==> src/rtl/div_mod_top_level.sv <==
// Sequential signed divider/modulo: 32-bit dividend / 16-bit divisor, restoring
// division on magnitudes (one bit per cycle), 18-bit saturated signed result.
//
// state | meaning
// IDLE  | waiting for valid_input; captures operands, signs and magnitudes
// CALC  | 32 restoring-division iterations, quotient bit MSB first
// FIX   | apply signs, saturate quotient, register result, raise valid_output
// DONE  | drop valid_output, return to IDLE
module div_mod_top_level (
  input  logic        clk,
  input  logic        reset,
  input  logic [31:0] dividend,
  input  logic [15:0] divisor,
  input  logic        mode,
  input  logic        valid_input,
  output logic        valid_output,
  output logic [17:0] final_output
);

  typedef enum logic [1:0] {IDLE, CALC, FIX, DONE} state_t;

  state_t      state;
  logic [4:0]  cnt;
  logic [31:0] q;
  logic [15:0] rem;
  logic [15:0] dvs_mag;
  logic        sign_dvd;
  logic        sign_dvs;
  logic        mode_r;

  logic [31:0] dvd_mag_in;
  logic [15:0] dvs_mag_in;
  logic [16:0] rem_sh;
  logic        rem_ge;
  logic [15:0] rem_sub;
  logic        dvs_zero;
  logic        neg_q;
  logic [17:0] rem_ext;
  logic [17:0] quot_res;
  logic [17:0] rem_res;

  // Magnitudes as unsigned values, so -2^31 and -2^15 are representable
  always_comb begin
    dvd_mag_in = dividend[31] ? (~dividend + 32'd1) : dividend;
    dvs_mag_in = divisor[15] ? (~divisor + 16'd1) : divisor;
  end

  // Partial remainder stays below |divisor| <= 2^15, so 16 bits plus the shifted-in bit suffice
  always_comb begin
    rem_sh  = {rem, q[31]};
    rem_ge  = (rem_sh >= {1'b0, dvs_mag});
    rem_sub = 16'(rem_sh - {1'b0, dvs_mag});
  end

  always_comb begin
    dvs_zero = (dvs_mag == 16'd0);
    neg_q    = sign_dvd ^ sign_dvs;
    rem_ext  = {2'b00, rem};
    quot_res = 18'd0;
    rem_res  = 18'd0;
    if (dvs_zero) begin
      quot_res = sign_dvd ? 18'h20000 : 18'h1FFFF;
      rem_res  = 18'd0;
    end else begin
      if (!neg_q)
        quot_res = (q > 32'd131071) ? 18'h1FFFF : q[17:0];
      else
        quot_res = (q > 32'd131072) ? 18'h20000 : 18'(~q + 32'd1);
      rem_res = sign_dvd ? (~rem_ext + 18'd1) : rem_ext;
    end
  end

  always_ff @(posedge clk or negedge reset) begin
    if (!reset) begin
      state        <= IDLE;
      valid_output <= 1'b0;
      final_output <= 18'd0;
      cnt          <= 5'd0;
      q            <= 32'd0;
      rem          <= 16'd0;
      dvs_mag      <= 16'd0;
      sign_dvd     <= 1'b0;
      sign_dvs     <= 1'b0;
      mode_r       <= 1'b0;
    end else begin
      case (state)
        IDLE: begin
          valid_output <= 1'b0;
          if (valid_input) begin
            sign_dvd <= dividend[31];
            sign_dvs <= divisor[15];
            mode_r   <= mode;
            q        <= dvd_mag_in;
            dvs_mag  <= dvs_mag_in;
            rem      <= 16'd0;
            cnt      <= 5'd0;
            state    <= CALC;
          end
        end
        CALC: begin
          q   <= {q[30:0], rem_ge};
          rem <= rem_ge ? rem_sub : rem_sh[15:0];
          cnt <= cnt + 5'd1;
          if (cnt == 5'd31)
            state <= FIX;
        end
        FIX: begin
          final_output <= mode_r ? quot_res : rem_res;
          valid_output <= 1'b1;
          state        <= DONE;
        end
        DONE: begin
          valid_output <= 1'b0;
          state        <= IDLE;
        end
        default: state <= IDLE;
      endcase
    end
  end

endmodule

==> config.mk <==
export PLATFORM = asap7
export DESIGN_NAME = div_mod_top_level
export DESIGN_NICKNAME = d
export VERILOG_FILES = /design/src/rtl/div_mod_top_level.sv
export SDC_FILE = /design/constraint.sdc
export NUM_CORES = 1
export LEC_CHECK = 0
export BUFFER_PORTS_ARGS = -buffer_cell BUFx2_ASAP7_75t_R
export CORE_MARGIN = 1
export CORE_UTILIZATION = 35
export CORNER = BC
export DETAILED_ROUTE_END_ITERATION = 16
export GPL_ROUTABILITY_DRIVEN = 0
export PLACE_DENSITY_LB_ADDON = 0.25
export SYNTH_ARGS = -nofsm -noshare
export SYNTH_HDL_FRONTEND = slang
export SYNTH_SLANG_ARGS = --single-unit
export TNS_END_PERCENT = 50
==> constraint.sdc <==
# times in ps, capacitances in fF
create_clock -name clk -period 310 [get_ports clk]
set_input_delay 46.5 -clock clk [delete_from_list [all_inputs] [get_ports clk]]
set_output_delay 46.5 -clock clk [all_outputs]
set_load 0.5 [all_outputs]
# Word level (Yosys, flattened, before mapping)
# Cells that the tools add are included.
[totals] regBits=93 inputBits=52 out_inout_bits=19 elab_cells=59
[classes] addsub=6 order_cmp=3 eq_ne=6 muxes=21 n_bitwise=5 n_reduce_logical=8
[op_table] op="2-to-1 mux 18 bit" count=8
[op_table] op="2-to-1 mux 32 bit" count=2
[op_table] op="one-hot mux 32 bit (2 select lines)" count=1
[op_table] op="2-to-1 mux 16 bit" count=3
[op_table] op="adder 18 x 1 -> 18 bit (second input constant)" count=2
[op_table] op="adder 32 x 1 -> 32 bit (second input constant)" count=1
[op_table] op="> comparator 32 x 17 -> 1 bit (second input constant)" count=1
[op_table] op="> comparator 32 x 18 -> 1 bit (second input constant)" count=1
[op_table] op="inverter 32 bit" count=1
[op_table] op="one-hot mux 16 bit (2 select lines)" count=1
[op_table] op="inverter 16 -> 18 bit" count=1
[op_table] op="inverter 18 bit" count=1
[op_table] op="greater-or-equal comparator 17 x 16 -> 1 bit" count=1
[op_table] op="adder 16 x 1 -> 16 bit (second input constant)" count=1
[op_table] op="logical NOT 16 bit" count=1
[op_table] op="inverter 16 bit" count=1
[op_table] op="subtractor 16 bit" count=1
[op_table] op="one-hot mux 5 bit (2 select lines)" count=1
[op_table] op="one-hot mux 2 bit (4 select lines)" count=1
[op_table] op="AND reduction 2 bit" count=3
[op_table] op="adder 5 x 1 -> 5 bit (second input constant)" count=1
[op_table] op="== test 5 bit (second input constant)" count=1
[op_table] op="2-to-1 mux 5 bit" count=1
[op_table] op="== test 2 bit (second input constant)" count=2
[op_table] op="other kinds (8)" count=11

# Logic depth before layout (Yosys ltp)
# Gate-level depths: netlist (run 1).
[depth] depth_word=6 mapped_depth=12 depth_no_buf=12

# Worst setup path after synthesis (run 1)
# Ideal clock, no wire load.
[synth_timing] path_kind="input to register" start="input port dividend[3]" end="register q[30]" setup_ps=14.5 arrival_ps=313.2 t_required_ps=295.5 setup_slack_ps=-17.7 stages=10 n_path_buf=0 cell_sequence="OR5x1 > OR4x2 > OR3x2 > OR4x2 > OR4x2 > OR3x2 > OA21x2 > XNOR2x1 > OA222x2 > INVx2"
[synth_via] elab_chain_cells=5
[synth_rtl] item="from (decl)" line_no="12" source="input logic [31:0] dividend,"
[synth_rtl] item="inverter 32 bit" line_no="44" source="dvd_mag_in = dividend[31] ? (~dividend + 32'd1) : dividend;"
[synth_rtl] item="adder 32 x 1 -> 32 bit" line_no="44"
[synth_rtl] item="2-to-1 mux 32 bit" line_no="44"
[synth_rtl] item="2-to-1 mux 32 bit" line_no="89" source="if (valid_input) begin"
[synth_rtl] item="one-hot mux 32 bit (2 select lines)" line_no="86" source="case (state)"
[synth_rtl] item="to (signal assigned)" line_no="93" source="q <= dvd_mag_in;"
[synth_rtl] item="to (signal assigned)" line_no="101" source="q <= {q[30:0], rem_ge};"
[synth_rtl] item="to (decl)" line_no="24" source="logic [31:0] q;"
# Every way passes these cells. The select of a mux whose other input is x is not followed.
# A chain may end at the register's enable or synchronous reset.

# Final worst setup path (run 1)
[layout_timing] start="register rem[1]" end="register rem[9]"
[layout_via] elab_chain_cells=3 elab_cells_between_ends=4 cone_classes="1 x add/sub; 1 x order compare; 2 x mux"
[layout_rtl] item="from (decl)" line_no="25" source="logic [15:0] rem;"
[layout_rtl] item="from (signal assigned)" line_no="102" source="rem <= rem_ge ? rem_sub : rem_sh[15:0];"
[layout_rtl] item="subtractor 16 bit or greater-or-equal comparator 17 x 16 -> 1 bit (tied branches)" line_no="52, 51"
[layout_rtl] item="2-to-1 mux 16 bit *" line_no="102"
[layout_rtl] item="one-hot mux 16 bit (2 select lines) *" line_no="86"
# Every way passes the cells marked *; elsewhere a longest branch is shown, timed or not.

==> results of run 1 <==
-- worst reg2reg max path: cells and delay by family (launching register included) --
family,cells,stage delay [ps]
AO/OA/AOI/OAI,7,148
AND/OR/NAND/NOR,2,56
flip-flops,1,47
buffers and inverters,2,38
-- layout make-up --
class	instances	area, um2
Tap cell	130	3.79
Timing Repair Buffer	142	11.7
Fill cell	1657	183
Multi-Input combinational cell	610	67.8
Clock inverter	5	0.408
Inverter	77	3.41
Sequential cell	93	35.3
Tie cell	93	4.07
Clock buffer	10	1.15
-- kinds of logic after synthesis --
group,count (synthesis)
compound gates,311
simple gates,219
buf+inv,133
flops,93
xor+xnor,70
fa+ha+maj,10
other cells,1
-- worst paths after layout --
| path | end | from | cells past startpoint | slack [ps] |
|---|---|---|---|---|
| worst max-delay path | rem[9] | rem[1] | 11 | 7 |
| worst min-delay path | q[28] | reset | 2 | 11 |
| worst max register to register | rem[9] | rem[1] | 11 | 7 |
| worst min register to register | final_output[17] | final_output[17] | 1 | 39 |
| max in group asynchronous | final_output[9] | reset | 3 | 225 |
| min in group clk | dvs_mag[15] | divisor[13] | 3 | 12 |
-- power groups by stage --
| stage | Sequential [W] | Clock, W | Combinational [W] |
|---|---|---|---|
| after floorplan | 0.000959 | 0 | 0.00214 |
| after global placement | 0.000985 | 0 | 0.00251 |
| after detailed placement | 0.000985 | 0 | 0.00253 |
| after CTS | 0.000971 | 0.000270 | 0.00253 |
| after global routing | 0.000992 | 0.000285 | 0.00264 |
| final | 0.000974 | 0.000268 | 0.00253 |
-- per-stage QoR --
step                      total power, W  std cells  setup slack (ps)  hold slack [ps]
after floorplan                  0.00310        929             -9.11             29.6
after global placement           0.00350       1144             -22.6             38.7
after detailed placement         0.00351       1144             -23.6             38.9
after CTS                        0.00377       1160              6.82             10.3
after global routing             0.00392       1160             0.517             9.19
final                            0.00377       1160              6.81             11.5
-- sequential cells by signal, summed over array words and instances, names as in the netlist, 2 cells and up --
name and cells:
cnt 5, q 32, dvs_mag 16, final_output 18, rem 16, state 2
-- metal layers --
metal / GRT usage [%] / vias up / part of all wire [%]
M7: 0 / - / 0
M4: 1.12 / 57 / 6.5
M6: 0 / 0 / 0
M3: 15.4 / 403 / 47
M5: 2.20 / 0 / 2.9
M1: - / 3277 / -
M2: 20.5 / 4864 / 44
-- what timing repair did --
action / 4_1_cts / 5_1_grt
resized for setup: 0 / 2
endpoints found under the setup margin: 0 / 3
hold buffers: 1 / 0
endpoints found under the hold margin: 3 / 0
-- cell usage after synthesis (all sizes together) (3+ instances only) --
| cell type | n | area (um2) |
|---|---|---|
| AND4 | 10 | 1.02 |
| OA222 | 7 | 1.22 |
| MAJ | 9 | 1.18 |
| OAI21 | 48 | 5.60 |
| AND2 | 38 | 3.32 |
| OR2 | 15 | 1.34 |
| NOR2 | 16 | 1.40 |
| XNOR2 | 61 | 9.81 |
| AOI211 | 3 | 0.525 |
| NAND3 | 3 | 0.481 |
| BUF | 56 | 4.10 |
| OR5 | 3 | 0.350 |
| OA22 | 4 | 0.583 |
| OR3 | 45 | 4.10 |
| XOR2 | 9 | 1.44 |
| NAND2 | 41 | 3.59 |
| AOI21 | 16 | 1.87 |
| AO221 | 21 | 3.06 |
| OR4 | 8 | 0.860 |
| OA211 | 17 | 1.98 |
| AO32 | 24 | 2.80 |
| AOI22 | 5 | 0.729 |
| OA31 | 3 | 0.656 |
| INV | 77 | 3.38 |
| AO22 | 5 | 0.656 |
| DFFASRHQN | 93 | 35.3 |
| OA21 | 82 | 8.37 |
| AND3 | 33 | 2.89 |
| AND5 | 7 | 0.816 |
| AO21 | 75 | 6.56 |
-- cell usage in the layout, fill, tap and decap left out, types with 7 or more instances in the layout --
cell type | Yosys | routed
AO221x1 | 21 | 21
XOR2x2 | 9 | 9
AND2x2 | 38 | 38
DFFASRHQNx1 | 93 | 93
OA21x2 | 82 | 82
BUFx2 | 55 | 71
AND4x1 | 10 | 10
AOI21x1 | 16 | 16
BUFx3 | 1 | 66
OR2x2 | 14 | 14
TIEHIx1 | 1 | 93
NOR2x1 | 16 | 16
OR3x1 | 40 | 40
XNOR2x2 | 59 | 59
NAND2x1 | 41 | 41
AO21x1 | 75 | 75
INVx1 | 76 | 74
OAI21x1 | 48 | 48
OA211x2 | 17 | 17
MAJx2 | 9 | 9
AND3x1 | 33 | 33
OA222x2 | 7 | 7
AO32x1 | 24 | 24
BUFx4 | 0 | 9
==> impl_metrics.yaml, run 1 <==
final_layout:
  final_area_um2: 128
  fin_util_pct: 41.0
  final_nets: 1079
  diodes: 0
  drive_above_1_share_pct: 40.1
  areaGrowthSynthToFinish_pct: 15.5
clocking:
  clock_sinks: 93
  clock_latency_ps: 52
  clk_pin_slew_ps: 24
  cts_buffers: 9
  root_buffer: "BUFx4"
  h-tree-depth: 3
  cts.path.max_buffers: 2
  tritoncts: "done"
  post_cts.repair.setup_buffers: 0
timing:
  finalCriticalPeriod_ps: 303
  fin_skew_ps: 4.89
  finalHoldViolCount: 0
  finalSetupViolations: 0
  tightestPinTransition_ps: 145
  rsz0062_at_grt: "false"
  period_share_pct: 97.8
  max_freq_mhz: 3300
  fin_setup_tns_ps: 0
  final-max-slew-violation-count: 0
  maxSlewHeadroom_pct: 54.8
worst_setup_path:
  critPathCaptureType: "flop"
  worst-path-max-fanout: 16
  crit_arrival_ps: 341
  critical_path.cell_chain: "INVx1, OA222x2, OA31x2, OA31x2, OA211x2, OA21x2, OR4x1, OAI21x1, BUFx6f, OR3x1, AO32x1"
  max_stage_delay_ps: 47
  crit_type: "flop to flop"
  crit_required_ps: 348
  worstSetupStartpointType: "flop"
  crit_family: "compound AO/OA/AOI/OAI gates"
  cpMostUsedCell: "OA31x2"
  critical_path_buf_inv_count: 2
  slowest_stage: "DFFASRHQNx1"
pwr:
  cell_internal_pwr_w: 0.00218
  powerDensity_mw_per_mm2: 29600
  power.leakage_nw: 70.7
  swShare_pct: 42.2
  max-vdd-ir-drop_v: 0.00573
  combPwrFrac_pct: 67.1
  clockPowerShare_pct: 7.1
  seqPwrFrac_pct: 25.8
  p_sw_w: 0.00159
synth:
  yosys_warnings: 1
  synth_compound_area_share_pct: 31.5
  synthFlopType: "DFFASRHQNx1"
  synth_xor_area_share_pct: 10.2
  synth_cells: 837
  synthSimpleGateAreaFrac_pct: 18.3
  mappedNetlistArea_um2: 110
  synth_comb_area_leader: "compound AO/OA/AOI/OAI gates"
  synth_area_per_cell_um2: 0.132
  synth_cell_type_count: 40
  yosys.area_share.adder_pct: 1.25
  synth_seq_area_share_pct: 31.9
  async_reset_ff_share_pct: 100
  ys_ff_latch: 93
floorplanning:
  die_area_um2: 390
  rows: 65
  core_um2: 311
  die_w_um: 19.8
  io_pins: 71
  fp.dieH_um: 19.8
  initial_core_util_pct: 35.5
detailed_routing:
  ant_nets: 0
  wl_m4_um: 166
  wl_m2_um: 1110
  wire_per_inst_um: 2.20
  drtIter0Drc: 196
  drt_first_pass_iters: 4
  dr_wl_m3_um: 1190
  num_vias: 8601
  drc: 0
  wirelength_um: 2550
  avgViaCountPerCell: 7.41
global_route:
  grt_overflow: 0
  groute.usage.overall_pct: 8.02
  grt_max_degree: 55
  grt_pass1_vias: 7641
  grt_pass1_wl_um: 3990
worst_hold_path:
  holdCritPathClass: "input port to asynchronous set/reset pin"
placed_design:
  port_buffers: 70
  dp_hpwl_um: 1950
  placed_area_um2: 126
status:
  run_status: "completed"
job:
  cap_violations: 0
(Power assumes the default switching activity.)
==> run 2: changes to the inputs <==
- MAX_ROUTING_LAYER: unset -> M5
- SETUP_SLACK_MARGIN: unset -> 2.0
==> run 2 against run 1 <==
Worst hold slack got worse by 6.5 ps. Register-to-register slack about the same. Die area unchanged. Worst setup slack improved by 0.95 ps. Total power decreased by 0.22%. Highest routed layer unchanged. Critical path depth unchanged. Global-route usage increased by 2.4 points. Fmax increased by 0.31%. Sequential share of layout area about the same. Clock skew decreased by 0.35 ps.
==> impl_metrics.yaml, run 2 (synthesis gave the netlist of run 1 again) <==
clocking:
  clk_pin_slew_ps: 21
  clock_latency_ps: 51
  tritoncts: "done"
  clock_sinks: 93
  h-tree-depth: 3
  root_buffer: "BUFx4"
  cts.path.max_buffers: 2
  cts_buffers: 9
final_layout:
  regMostFlops: "q"
  largestRegisters: "q x32, final_output x18"
  areaGrowthSynthToFinish_pct: 15.4
  drive_above_1_share_pct: 40.1
  final_area_um2: 127
  largest_reg_flops: 32
  final_nets: 1077
  diodes: 0
  register_area_um2: 35.3
  fillCellCount: 1657
  final_cell_mix: "DFFASRHQNx1 (93), TIEHIx1 (93), OA21x2 (82), AO21x1 (75), INVx1 (73)"
  fin_cells: 1158
  multiInputGateArea_um2: 67.8
global_route:
  grt_overflow: 0
  groute.usage.overall_pct: 10.4
  m2_usage_pct: 20.4
  grt_pass1_wl_um: 3970
  grt_pass1_vias: 7558
  grt_max_degree: 94
  grt_busiest_layer: "M2"
  use_m3_pct: 15.2
  m4_usage_pct: 1.38
timing:
  finalHoldViolCount: 0
  fin_setup_tns_ps: 0
  max_freq_mhz: 3310
  final-max-slew-violation-count: 0
  maxSlewHeadroom_pct: 20.0
  finalSetupViolations: 0
  fin_skew_ps: 4.53
  finalCriticalPeriod_ps: 302
  period_share_pct: 97.5
  rsz0062_at_grt: "true"
  tightestPinTransition_ps: 256
  finalHoldWorstSlack_ps: 4.93
detailed_routing:
  ant_nets: 0
  avgViaCountPerCell: 7.35
  wire_per_inst_um: 2.17
  wirelength_um: 2520
  drtIter0Drc: 218
  num_vias: 8506
  drt_first_pass_iters: 4
  drc: 0
worst_setup_path:
  crit_arrival_ps: 340
  worstSetupStartpointType: "flop"
  setup.worst_path.start: "q[31]"
  crit_required_ps: 348
  r2r_start: "q[31]"
  worst-path-max-fanout: 16
  critPathCaptureType: "flop"
  crit_type: "flop to flop"
placed_design:
  placed_cells: 1143
  dp_hpwl_um: 1920
  placed_area_um2: 126
  port_buffers: 70
floorplanning:
  die_area_um2: 390
  initial_core_util_pct: 35.5
  fp.dieH_um: 19.8
  io_pins: 71
  core_um2: 311
  rows: 65
  die_w_um: 19.8
pwr:
  powerDensity_mw_per_mm2: 29500
  max-vdd-ir-drop_v: 0.00542
  power.leakage_nw: 70.7
job:
  cap_violations: 0
status:
  run_status: "completed"
worst_hold_path:
  holdCritPathClass: "input port to asynchronous set/reset pin"
-- run 2: cell count changes in the layout (fill, tap and decap cells not counted), sizes merged --
cell	before	now
BUF	152	150
-- run 2: report_power, final --
group          switching (W)  leakage [nW]  internal (W)
combinational        0.00121          58.7       0.00131
sequential          0.000215          10.7      0.000762
clock               0.000165          1.21      0.000101
-- run 2: final timing paths --
kind	to	slack [ps]	depth (start not counted)
min in group clk	dvs_mag[15]	12	3
setup reg to reg	rem[7]	8	11
setup / recovery	rem[7]	8	11
max in group asynchronous	final_output[11]	224	2
hold / removal	q[28]	5	2
hold reg to reg	final_output[17]	39	1
-- run 2: cell type report --
cell class | count | area share [%]
Multi-Input combinational cell | 610 | 53.2
Sequential cell | 93 | 27.7
Timing Repair Buffer | 140 | 9.04
Tie cell | 93 | 3.19
Tap cell | 130 | 2.98
Inverter | 77 | 2.69
Clock buffer | 10 | 0.904
Clock inverter | 5 | 0.320
-- run 2: critical path, cell delays in order, from the launching register on --
cell and delay, ps:
DFFASRHQNx1 56, INVx1 14, OA222x2 25, OA31x2 18, OA31x2 20, OA211x2 27
OA21x2 22, OR4x1 36, OAI21x1 12, BUFx6f 21, OR3x1 14, AO32x1 17
-- run 2: per-stage QoR --
step	total power, W	setup WS [ps]	util, %
floorplan	0.00310	-9.11	-
detailed placement	0.00351	-24.6	40.4
CTS	0.00377	6.39	40.9
finish	0.00376	7.76	41.0
global route	0.00392	0.690	41.0
global placement	0.00350	-22.8	40.4
-- run 2: per-layer routing --
layer | vias up | wire [um]
M5 | 0 | 60
M2 | 4793 | 1110
M3 | 387 | 1190
M1 | 3273 | -
M4 | 53 | 157
M7 | - | 0
M6 | 0 | 0
-- run 2: repair_timing --
action                                 in CTS  in global routing
setup endpoints to repair                   0                  7
setup buffers                               0                  0
resized for setup                           0                  2
hold buffers                                0                  0
endpoints found under the hold margin       0                  0
==> run 3: changes to the inputs <==
- MAX_ROUTING_LAYER: M5 -> unset
- PLACE_DENSITY: unset -> 0.61
- PLACE_DENSITY_LB_ADDON: 0.25 -> unset
- clock period: 310 -> 265 ps (I/O delays scaled with it)
==> run 3 against run 2 <==
The run now ends with negative setup slack unresolved. Fmax grew 2.9%. Wire length grew 1.6%. Combinational power grew 31%. Non-clock buffer count grew 90. Largest cell class unchanged. Largest power group unchanged.
==> impl_metrics.yaml, run 3 (synthesis gave the netlist of run 1 again) <==
timing:
  rsz0062_at_grt: "true"
  final.setup.worst_slack_ps: -28.6
  fin_skew_ps: 4.40
  final-max-slew-violation-count: 0
  maxSlewHeadroom_pct: 56.5
  period_share_pct: 111
  finalSetupViolations: 35
  finalHoldViolCount: 0
  finalCriticalPeriod_ps: 294
  max_freq_mhz: 3410
  tightestPinTransition_ps: 139
global_route:
  m4_usage_pct: 1.32
  grt_overflow: 0
  grt_max_degree: 31
  grt_pass1_wl_um: 4050
  grt_pass1_vias: 8108
  groute.usage.overall_pct: 8.07
  grt_busiest_layer: "M2"
  m2_usage_pct: 19.7
  use_m3_pct: 16.4
clocking:
  tritoncts: "done"
  cts_buffers: 9
  clk_pin_slew_ps: 24
  cts.path.max_buffers: 2
  cts_hold_buf: 0
  clock_latency_ps: 52
  root_buffer: "BUFx4"
  clock_sinks: 93
  h-tree-depth: 3
pwr:
  swShare_pct: 41.0
  power.leakage_nw: 79.8
  cell_internal_pwr_w: 0.00277
  powerDensity_mw_per_mm2: 34400
  max-vdd-ir-drop_v: 0.00737
  seqPwrFrac_pct: 23.2
  p_sw_w: 0.00193
  clockPowerShare_pct: 6.7
  combPwrFrac_pct: 70.0
final_layout:
  fillCellCount: 1676
  areaGrowthSynthToFinish_pct: 23.7
  largestRegisters: "q x32, final_output x18"
  regMostFlops: "q"
  drive_above_1_share_pct: 45.6
  final_common_cell: "BUFx3"
  final_nets: 1167
  final_cell_mix: "BUFx3 (147), DFFASRHQNx1 (93), TIEHIx1 (93), OA21x2 (82), INVx1 (74)"
  fin_util_pct: 43.9
  largest_reg_flops: 32
  diodes: 0
floorplanning:
  core_um2: 311
  initial_core_util_pct: 35.5
  rows: 65
  die_w_um: 19.8
  die_area_um2: 390
  io_pins: 71
  fp.dieH_um: 19.8
worst_setup_path:
  worst-path-max-fanout: 3
  crit_type: "flop to flop"
  crit_required_ps: 312
  worstSetupStartpointType: "flop"
  critPathCaptureType: "flop"
  crit_arrival_ps: 340
detailed_routing:
  wire_per_inst_um: 2.05
  wirelength_um: 2560
  drt_first_pass_iters: 4
  ant_nets: 0
  drc: 0
  avgViaCountPerCell: 7.18
  drtIter0Drc: 182
  num_vias: 8968
worst_hold_path:
  holdCritPathClass: "input port to asynchronous set/reset pin"
placed_design:
  dp_hpwl_um: 2050
  port_buffers: 70
  dpl_worst_slack_ps: -59.6
status:
  run_status: "finished, violations left"
  violations: "negative setup slack"
job:
  cap_violations: 0
-- run 3: layout make-up --
cell class | instances | area, um2 | area share [%]
multi-input cells | 610 | 68.5 | 50.2
flip-flops and latches | 93 | 35.3 | 25.8
repair buffers | 230 | 19.9 | 14.5
tie cells | 93 | 4.07 | 2.98
well taps | 130 | 3.79 | 2.78
inverters | 77 | 3.41 | 2.50
clock buffers | 10 | 1.09 | 0.801
clock inverters | 6 | 0.539 | 0.395
-- run 3: path summary, 6_finish.rpt --
check | cells after the start | end | from | slack [ps]
hold reg to reg | 1 | final_output[17] | final_output[17] | 40
min in group clk | 3 | dvs_mag[15] | divisor[14] | 7
hold / removal | 1 | q[28] | reset | 3
setup reg to reg | 12 | rem[14] | dvs_mag[0] | -29
max in group asynchronous | 2 | valid_output | reset | 189
setup / recovery | 12 | rem[14] | dvs_mag[0] | -29
-- run 3: metal layers --
layer | up-vias | wire length, um
M1 | 3454 | -
M2 | 5037 | 1040
M3 | 424 | 1250
M4 | 53 | 207
M5 | 0 | 62
M6 | 0 | 0
M7 | - | 0
-- run 3: worst max-delay path, stage by stage (launching register included) --
cell	delay, ps
DFFASRHQNx1	46
INVx1	11
AND2x2	17
FAx1	16
AO21x1	20
AO221x1	26
AO222x2	33
AND3x1	15
OA31x2	19
MAJx2	21
OR2x2	16
OA211x2	26
OR3x1	20
-- run 3: metrics by stage --
| step | instance area [um2] | TNS [ps] | total power (W) | cells | hold slack, ps |
|---|---|---|---|---|---|
| 2_1_floorplan | 115 | -894 | 0.00366 | 929 | 22.8 |
| 3_3_place_gp | 134 | -1010 | 0.00435 | 1226 | 38.6 |
| 3_5_place_dp | 134 | -1081 | 0.00437 | 1226 | 39.4 |
| 4_1_cts | 136 | -459 | 0.00469 | 1246 | 2.32 |
| 5_1_grt | 137 | -690 | 0.00488 | 1249 | 1.04 |
| 6_report | 137 | -486 | 0.00470 | 1249 | 3.29 |
-- run 3: power by group through the flow --
| stage | Combinational (W) | Sequential [W] | Clock, W |
|---|---|---|---|
| 6_report | 0.00329 | 0.00109 | 0.000316 |
| 3_3_place_gp | 0.00324 | 0.00111 | 0 |
| 3_5_place_dp | 0.00326 | 0.00111 | 0 |
| 5_1_grt | 0.00344 | 0.00111 | 0.000333 |
| 4_1_cts | 0.00328 | 0.00109 | 0.000319 |
| 2_1_floorplan | 0.00253 | 0.00113 | 0 |
-- run 3: what timing repair did --
item / CTS / global route
setup buffers: 4 / 3
gates resized for setup: 9 / 2
pin swaps: 26 / 7
setup endpoints to repair: 35 / 37
